`config.mk`:
```
export PLATFORM = asap7
export DESIGN_NAME = mem_unit
export DESIGN_NICKNAME = d
export VERILOG_FILES = /design/src/rtl/mem_unit.sv
export SDC_FILE = /design/constraint.sdc
export NUM_CORES = 2
export LEC_CHECK = 0
export ABC_AREA = 1
export BUFFER_PORTS_ARGS = -buffer_cell BUFx2_ASAP7_75t_R
export CAP_MARGIN = 15
export CORE_MARGIN = 1
export CORE_UTILIZATION = 64
export CORNER = BC
export CTS_CLUSTER_SIZE = 16
export DETAILED_ROUTE_END_ITERATION = 16
export GPL_ROUTABILITY_DRIVEN = 1
export GPL_TIMING_DRIVEN = 0
export PLACE_DENSITY = 0.94
export SYNTH_ARGS = -nofsm -noshare
export SYNTH_HDL_FRONTEND = slang
export SYNTH_SLANG_ARGS = --single-unit
export TNS_END_PERCENT = 20
```
`constraint.sdc`:
```
# times in ps, capacitances in fF
create_clock -name clk -period 490 [get_ports clk]
set_clock_uncertainty 20 [all_clocks]
set_input_delay 24.5 -clock clk [delete_from_list [all_inputs] [get_ports clk]]
set_output_delay 24.5 -clock clk [all_outputs]
set_load 5 [all_outputs]
```
`src/rtl/mem_unit.sv`:
```
// mem_unit: single-port memory with a downward-growing hardware stack, 1-cycle read/pop.
// Optional write protection of the code region: MEM_UNIT_WPROT_EN.
module mem_unit #(
  parameter int ADDR_W      = 8,
  parameter int DATA_W      = 8,
  parameter int STACK_BASE  = 2**ADDR_W-1,
  parameter int STACK_LIMIT = 2**ADDR_W-32,
  parameter int CODE_TOP    = 2**ADDR_W/2
) (
  input  logic              clk,
  input  logic              rst,
  input  logic              re,
  input  logic              we,
  input  logic [ADDR_W-1:0] addr,
  input  logic [DATA_W-1:0] wdata,
  input  logic              push,
  input  logic              pop,
  output logic [DATA_W-1:0] rdata,
  output logic              rvalid,
  output logic [ADDR_W-1:0] sp,
  output logic              stk_empty,
  output logic              stk_full,
  output logic [3:0]        err
);
`ifdef MEM_UNIT_WPROT_EN
  localparam bit WPROT = 1'b1;
`else
  localparam bit WPROT = 1'b0;
`endif
  localparam logic [ADDR_W-1:0] BASE = ADDR_W'(STACK_BASE);
  localparam logic [ADDR_W-1:0] FULL = ADDR_W'(STACK_LIMIT-1);
  localparam logic [ADDR_W-1:0] TOP  = ADDR_W'(CODE_TOP);
  logic [DATA_W-1:0] mem_q [2**ADDR_W];
  logic [DATA_W-1:0] rdata_q;
  logic              rvalid_q;
  logic [ADDR_W-1:0] sp_q, sp_d, waddr, raddr;
  logic [3:0]        err_q, err_d;
  logic do_push, do_pop, do_we, do_re, prot_we, prot_push, push_ok, pop_ok, wen, ren;
  assign stk_empty = sp_q == BASE;
  assign stk_full  = sp_q == FULL;
  assign rdata     = rdata_q;
  assign rvalid    = rvalid_q;
  assign sp        = sp_q;
  assign err       = err_q;
  // Grant by priority push > pop > we > re; push with pop cancels everything.
  always_comb begin
    do_push   = push & ~pop;
    do_pop    = pop & ~push;
    do_we     = we & ~push & ~pop;
    do_re     = re & ~push & ~pop & ~we;
    prot_we   = WPROT & do_we & (addr < TOP);
    prot_push = WPROT & do_push & (sp_q < TOP);
    push_ok   = do_push & ~stk_full & ~prot_push;
    pop_ok    = do_pop & ~stk_empty;
    wen       = push_ok | (do_we & ~prot_we);
    waddr     = push_ok ? sp_q : addr;
    ren       = pop_ok | do_re;
    raddr     = pop_ok ? sp_q + 1'b1 : addr;
    sp_d      = push_ok ? sp_q - 1'b1 : pop_ok ? sp_q + 1'b1 : sp_q;
    err_d     = err_q | {prot_we | prot_push, $countones({push, pop, we, re}) > 1,
                         do_pop & stk_empty, do_push & stk_full};
  end
  always_ff @(posedge clk or posedge rst)
    if (rst) begin
      sp_q     <= BASE;
      err_q    <= '0;
      rvalid_q <= 1'b0;
      rdata_q  <= '0;
    end else begin
      sp_q     <= sp_d;
      err_q    <= err_d;
      rvalid_q <= ren;
      if (ren) rdata_q <= mem_q[raddr];
    end
  always_ff @(posedge clk)
    if (wen && !rst) mem_q[waddr] <= wdata;
endmodule

```
After elaboration in Yosys (flattened, before gate mapping). Memory sizes are Yosys's and may differ from the RTL's. A register that Yosys moved wholly into a read port is not among the register bits. Cells that the tools add are included.

Memories: 1. Word-level logic and storage cells: 40. Input bits: 22. Bits in registers: 13. Bits in writable memories: 2048. Output and inout port bits: 23.

Memory list: mem_q (depth 256, width 8, read ports 1, clocked after Yosys merged registers in 1, wr ports 1, RTL line 33) `logic [DATA_W-1:0] mem_q [2**ADDR_W];`.

Equality and inequality tests: 2. Bitwise operators: 19. Reduce and logical (&&, ||, !) cells: 3. Magnitude comparators: 1. Muxes and demuxes: 6. Add/sub/neg operators: 5.

Operators by type and width (count): $mux W8 (4); $eq A8 B8 Y1 const B (2); $and A1 B1 Y1 (11); $add A8 B1 Y8 const B (1); $sub A8 B1 Y8 const B (1); $not A1 Y1 (5); $add A1 B1 Y2 (2); $or A4 B3 Y4 (1); $add A2 B2 Y3 (1); $gt A3 B1 Y1 const B (1); $mux W1 (2); $or A1 B1 Y1 (2); $reduce_bool A2 Y1 (1); $logic_and A1 B1 Y1 (1); $logic_not A1 Y1 (1).

Depth between registers and ports, before layout.
Depth in word-level cells: 7. Depth in mapped cells: 19. Mapped depth without buffers: 16.

Worst setup path after synthesis. Ideal clock, no wire load.

Path type: register -> register. From: reg sp_q[1] (netlist: sp[1]). To: mem mem_q[136][6]. Slack: 118.3 ps. Stages on the path, launching flop included: 17. Data required time: 455.0 ps. Arrival: 336.6 ps. Library setup time: 15.0 ps. Path through: DFFASRHQNx1 NOR2x2 NAND2x2 NOR2x2 AND3x4 NOR2x2 INVx5 BUFx12f OA21x2 INVx4 NOR2x2 NAND2x2 BUFx12f NOR2x2 BUFx6f NOR2x1 AO21x2.

Longest elaborated chain between the ends: 7. Elaborated cells on any way between the ends: 8. Those cells by class: eq/ne (1); mux (3); bitwise (3); reduce/logical (1).

RTL lines: from (decl) (RTL line 36) `logic [ADDR_W-1:0] sp_q, sp_d, waddr, raddr;`; from (signal assigned) (RTL line 70) `sp_q <= sp_d;`; $eq A8 B8 Y1 (*) (RTL line 40) `assign stk_full = sp_q == FULL;`; named net stk_full (RTL line 22) `output logic stk_full,`; $not A1 Y1 (*) (RTL line 53) `push_ok = do_push & ~stk_full & ~prot_push;`; $and A1 B1 Y1 (*) (RTL line 53); $or A1 B1 Y1 (RTL line 55) `wen = push_ok | (do_we & ~prot_we);`; $logic_and A1 B1 Y1 (RTL line 76) `if (wen && !rst) mem_q[waddr] <= wdata;`; $mux W1 (RTL line 76); $mux W1 (not written as such) (RTL line 76); to (decl) (RTL line 33).

Mark *: on every way through the listed nets, which the timed path passes. The rest lies on a longest branch.

Final worst setup path.
From: reg sp_q[1] (netlist: sp[1]). To: reg rdata_q[0] (netlist: rdata[0]), read port of mem_q.

Longest elaborated chain between the ends: 4. Elaborated cells on any way between the ends: 6. Those cells by class: add/sub (1); eq/ne (1); mux (1); bitwise (3).

RTL lines: branches (longest 4 deep; another with $add A8 B1 Y8); to (decl) (RTL line 34) `logic [DATA_W-1:0] rdata_q;`.

Parallel ways; which one is timed is not known. A chain may end at the register's enable or synchronous reset.

==> qor.csv <==
stage;metric;value;unit
floorplanning;rows;180;
timing;min_period_over_period;1.04;
placed_design;placed_area;0.00154;mm²
clocking;cts_buffers;147;
placed_design;place.gp.congestion;0.815;
yosys;yosysTopAreaCell;DFFHQNx1;
power;powerDensity;12800;mW/mm²
yosys;postSynth.asyncResetShare;0.00967;
run_status;status;finished, violations left;
power;p_leak;997;nW
yosys;synth_xor_area_frac;0.000526;
floorplanning;die_y;50.8;µm
yosys;syn_area;0.00152;mm²
drt;wl_per_cell;5.00;µm
placed_design;placedCellCount;12500;
timing;hold_viol;0;
timing;setup_violations;35;
yosys;synth-seq-cells;2068;
clocking;cts_tree;built;
drt;drt_first_pass_iters;8;
yosys;yosys.area_share.simple;0.164;
yosys;syn_inst;12000;
cells_and_area;syn_to_final_growth;6.35;%
critical_path;critical-path-max-stage-delay;58;ps
clocking;clkTransAtPathRegs;14;ps
placed_design;dpl.hpwl;45.5;mm
drt;via_count;136000;
cells_and_area;final_nets;12300;
yosys;seq_area_frac_synth;0.397;
yosys;synth_area_leaders;DFFHQNx1 (39%), AO21x1 (22%), NOR2x1 (13%);
cells_and_area;drive_gt1_frac;0.189;
floorplanning;io_pins;45;
yosys;yosys_warnings;1;
timing;grt_setup_unrepaired;true;
clocking;cts.sinks;2068;
clocking;root_buffer;BUFx16f;
critical_path;critPathSlowestCell;DFFASRHQNx1;
floorplanning;start_util;0.643;
clocking;clk_path_buf_depth;3;
global_routing;grt_pass1_vias;112000;
yosys;ys.flop_type;DFFHQNx1;
critical_path;required;550;ps
yosys;synth_cell_types;37;
yosys;synthAdderAreaFrac;0.0000861;
cells_and_area;fin_area;0.00162;mm²
yosys;syn_area_per_cell;0.128;µm²
cells_and_area;num_antenna_cells;0;
clocking;htreeDepth;4;
timing;fmax;1950;MHz
floorplanning;floorplan.core_area;0.00237;mm²
yosys;synth.most_common_cell;AO21x1;
yosys;synth_top_area_frac;0.392;
critical_path;crit_path_end_kind;flip-flop;
placed_design;io_buffers;35;
global_routing;grt_use_total;0.280;
drt;first_iter_violations;4993;
placed_design;pre_cts_slack;-3.50;ps
run_status;failed_checks;negative setup slack;
critical_path;startpoint_type;flip-flop;
floorplanning;die_width;50.8;µm
timing;min_period;512;ps
drt;wirelength;63.8;mm
yosys;netlist_top_cells_count;AO21x1 (3788), NOR2x1 (2227), DFFHQNx1 (2048);
timing;setup_slack;-21.6;ps
critical_path;worstPathArrival;571;ps
timing;max_slew_margin;0.535;
drt;viasPerCell;10.6;
timing;slew_violations;0;
flow_run;drv_cap;0;
critical_path;crit_path_max_fanout;10;
drt;drc;0;
drt;antenna_left;0;
drt;wl_m4;15.6;mm
global_routing;grt_max_degree;21;
yosys;synth_compound_area_frac;0.365;
critical_path;crit_type;flip-flop to flip-flop;
power;vdd_drop_max;10400;µV
yosys;synth_comb_area_leader;compound AO/OA/AOI/OAI gates;
critical_path;crit_top_cell;OAI21x1;
global_routing;grt_first_pass_wirelength;82.9;mm
drt;wl_m3;25.0;mm
floorplanning;fp.dieArea;0.00258;mm²
drt;drt-m2-wl;13.0;mm
worst_hold_path;hold_class;input port to flip-flop;
clocking;clock_latency;100;ps
cells_and_area;layout.cells.non_filler;12800;
timing;max_slew.worst_pin.slew;149;ps
drt;topRoutingLayerUsed;M7;
critical_path;cp_cell_sequence;NOR2x2 -> NAND2x2 -> OAI21x1 -> BUFx6f -> NOR2x2 -> NOR2x1 -> BUFx3 -> BUFx3 -> BUFx3 -> AOI21x1 -> OAI21x1 -> AOI21x1 -> OAI21x1 -> AOI21x1 -> OAI21x1 -> NAND2x1 -> NOR2x1 -> OAI21x1;
global_routing;global_route.overflow_total;0;
[sequential cells by signal (all words and copies together), names as in the netlist]
name    cells
mem_q    2048
err         3
rdata       8
sp          8
rvalid      1
[worst max-delay path, delay by kind of cell (launching register included)]
family / cells / cell delay (ps)
and+or+nand+nor: 6 / 148
DFF: 1 / 58
buffers and inverters: 4 / 104
AOI/OAI and AO/OA: 8 / 125
[logic make-up (layout without fill, tap and decap cells)]
| kind of cell | Yosys count | after routing |
|---|---|---|
| other cells | 2 | 21 |
| flops | 2068 | 2068 |
| buf+inv | 1426 | 1774 |
| compound gates | 5784 | 5784 |
| fa+ha+maj | 1 | 1 |
| xor+xnor | 5 | 5 |
| simple gates | 2667 | 2667 |
[cells in the final DEF, fill, tap and decap left out, drive strengths merged, types with 2 or more instances in the layout]
| cell type | Yosys | layout |
|---|---|---|
| NOR2 | 2455 | 2455 |
| AND2 | 14 | 14 |
| DFFHQN | 2048 | 2048 |
| XOR2 | 5 | 5 |
| AOI21 | 687 | 687 |
| AO21 | 4277 | 4277 |
| AO221 | 7 | 7 |
| OAI21 | 750 | 750 |
| INV | 283 | 288 |
| TIEHI | 1 | 20 |
| DFFASRHQN | 20 | 20 |
| OA21 | 42 | 42 |
| NAND3 | 9 | 9 |
| CKINVDC | 0 | 5 |
| NAND2 | 113 | 113 |
| OA22 | 2 | 2 |
| OA211 | 18 | 18 |
| BUF | 1143 | 1481 |
| AND3 | 74 | 74 |
[layer usage]
layer,track usage,up-vias
M7,0.0198,-
M5,0.195,1418
M1,-,41000
M6,0.0365,252
M4,0.225,6078
M3,0.477,20300
M2,0.479,66600
[worst paths after layout]
kind | depth (start not counted) | to | slack (ps) | from
setup / recovery | 18 | rdata[0] | -22 | sp[1]
hold / removal | 8 | mem_q[118][4] | 16 | wdata[4]
setup reg to reg | 18 | rdata[0] | -22 | sp[1]
hold reg to reg | 2 | mem_q[44][5] | 30 | mem_q[44][5]
max in group asynchronous | 10 | sp[7] | 365 | rst
min in group asynchronous | 10 | err[1] | 28 | rst
[repair_timing]
item | 4_1_cts | 5_1_grt
hold buffers | 132 | 0
pin swaps | 1 | 3
setup endpoints to repair | 6 | 7
gates resized for setup | 1 | 1
hold endpoints to repair | 2087 | 0
setup buffers | 4 | 6
[power by group]
group          leakage, nW  internal [mW]  switching, mW
clock                 71.3           4.18           2.52
combinational          666           2.45           3.90
sequential             260           7.30          0.435
[metrics by stage]
step                total power [mW]  TNS (ps)  hold slack (ps)  utilization
floorplan                       12.5         0             14.9            -
finish                          20.8      -265             15.8        0.684
global placement                13.8     -2.48             26.3        0.650
detailed placement              13.8     -3.50             27.5        0.650
CTS                             20.2         0            0.406        0.684
global route                    20.7     -5.16             14.7        0.684
[area by class of cell]
class / instances / area, µm²
Sequential cell: 2068 / 605
Tie cell: 21 / 0.919
Buffer: 1143 / 99.9
Fill cell: 9814 / 748
Clock buffer: 161 / 66.9
Timing Repair Buffer: 177 / 13.1
Inverter: 283 / 12.5
Multi-Input combinational cell: 8457 / 807
Clock inverter: 10 / 2.74
Tap cell: 451 / 13.2
Power figures use the tool's default switching activity.
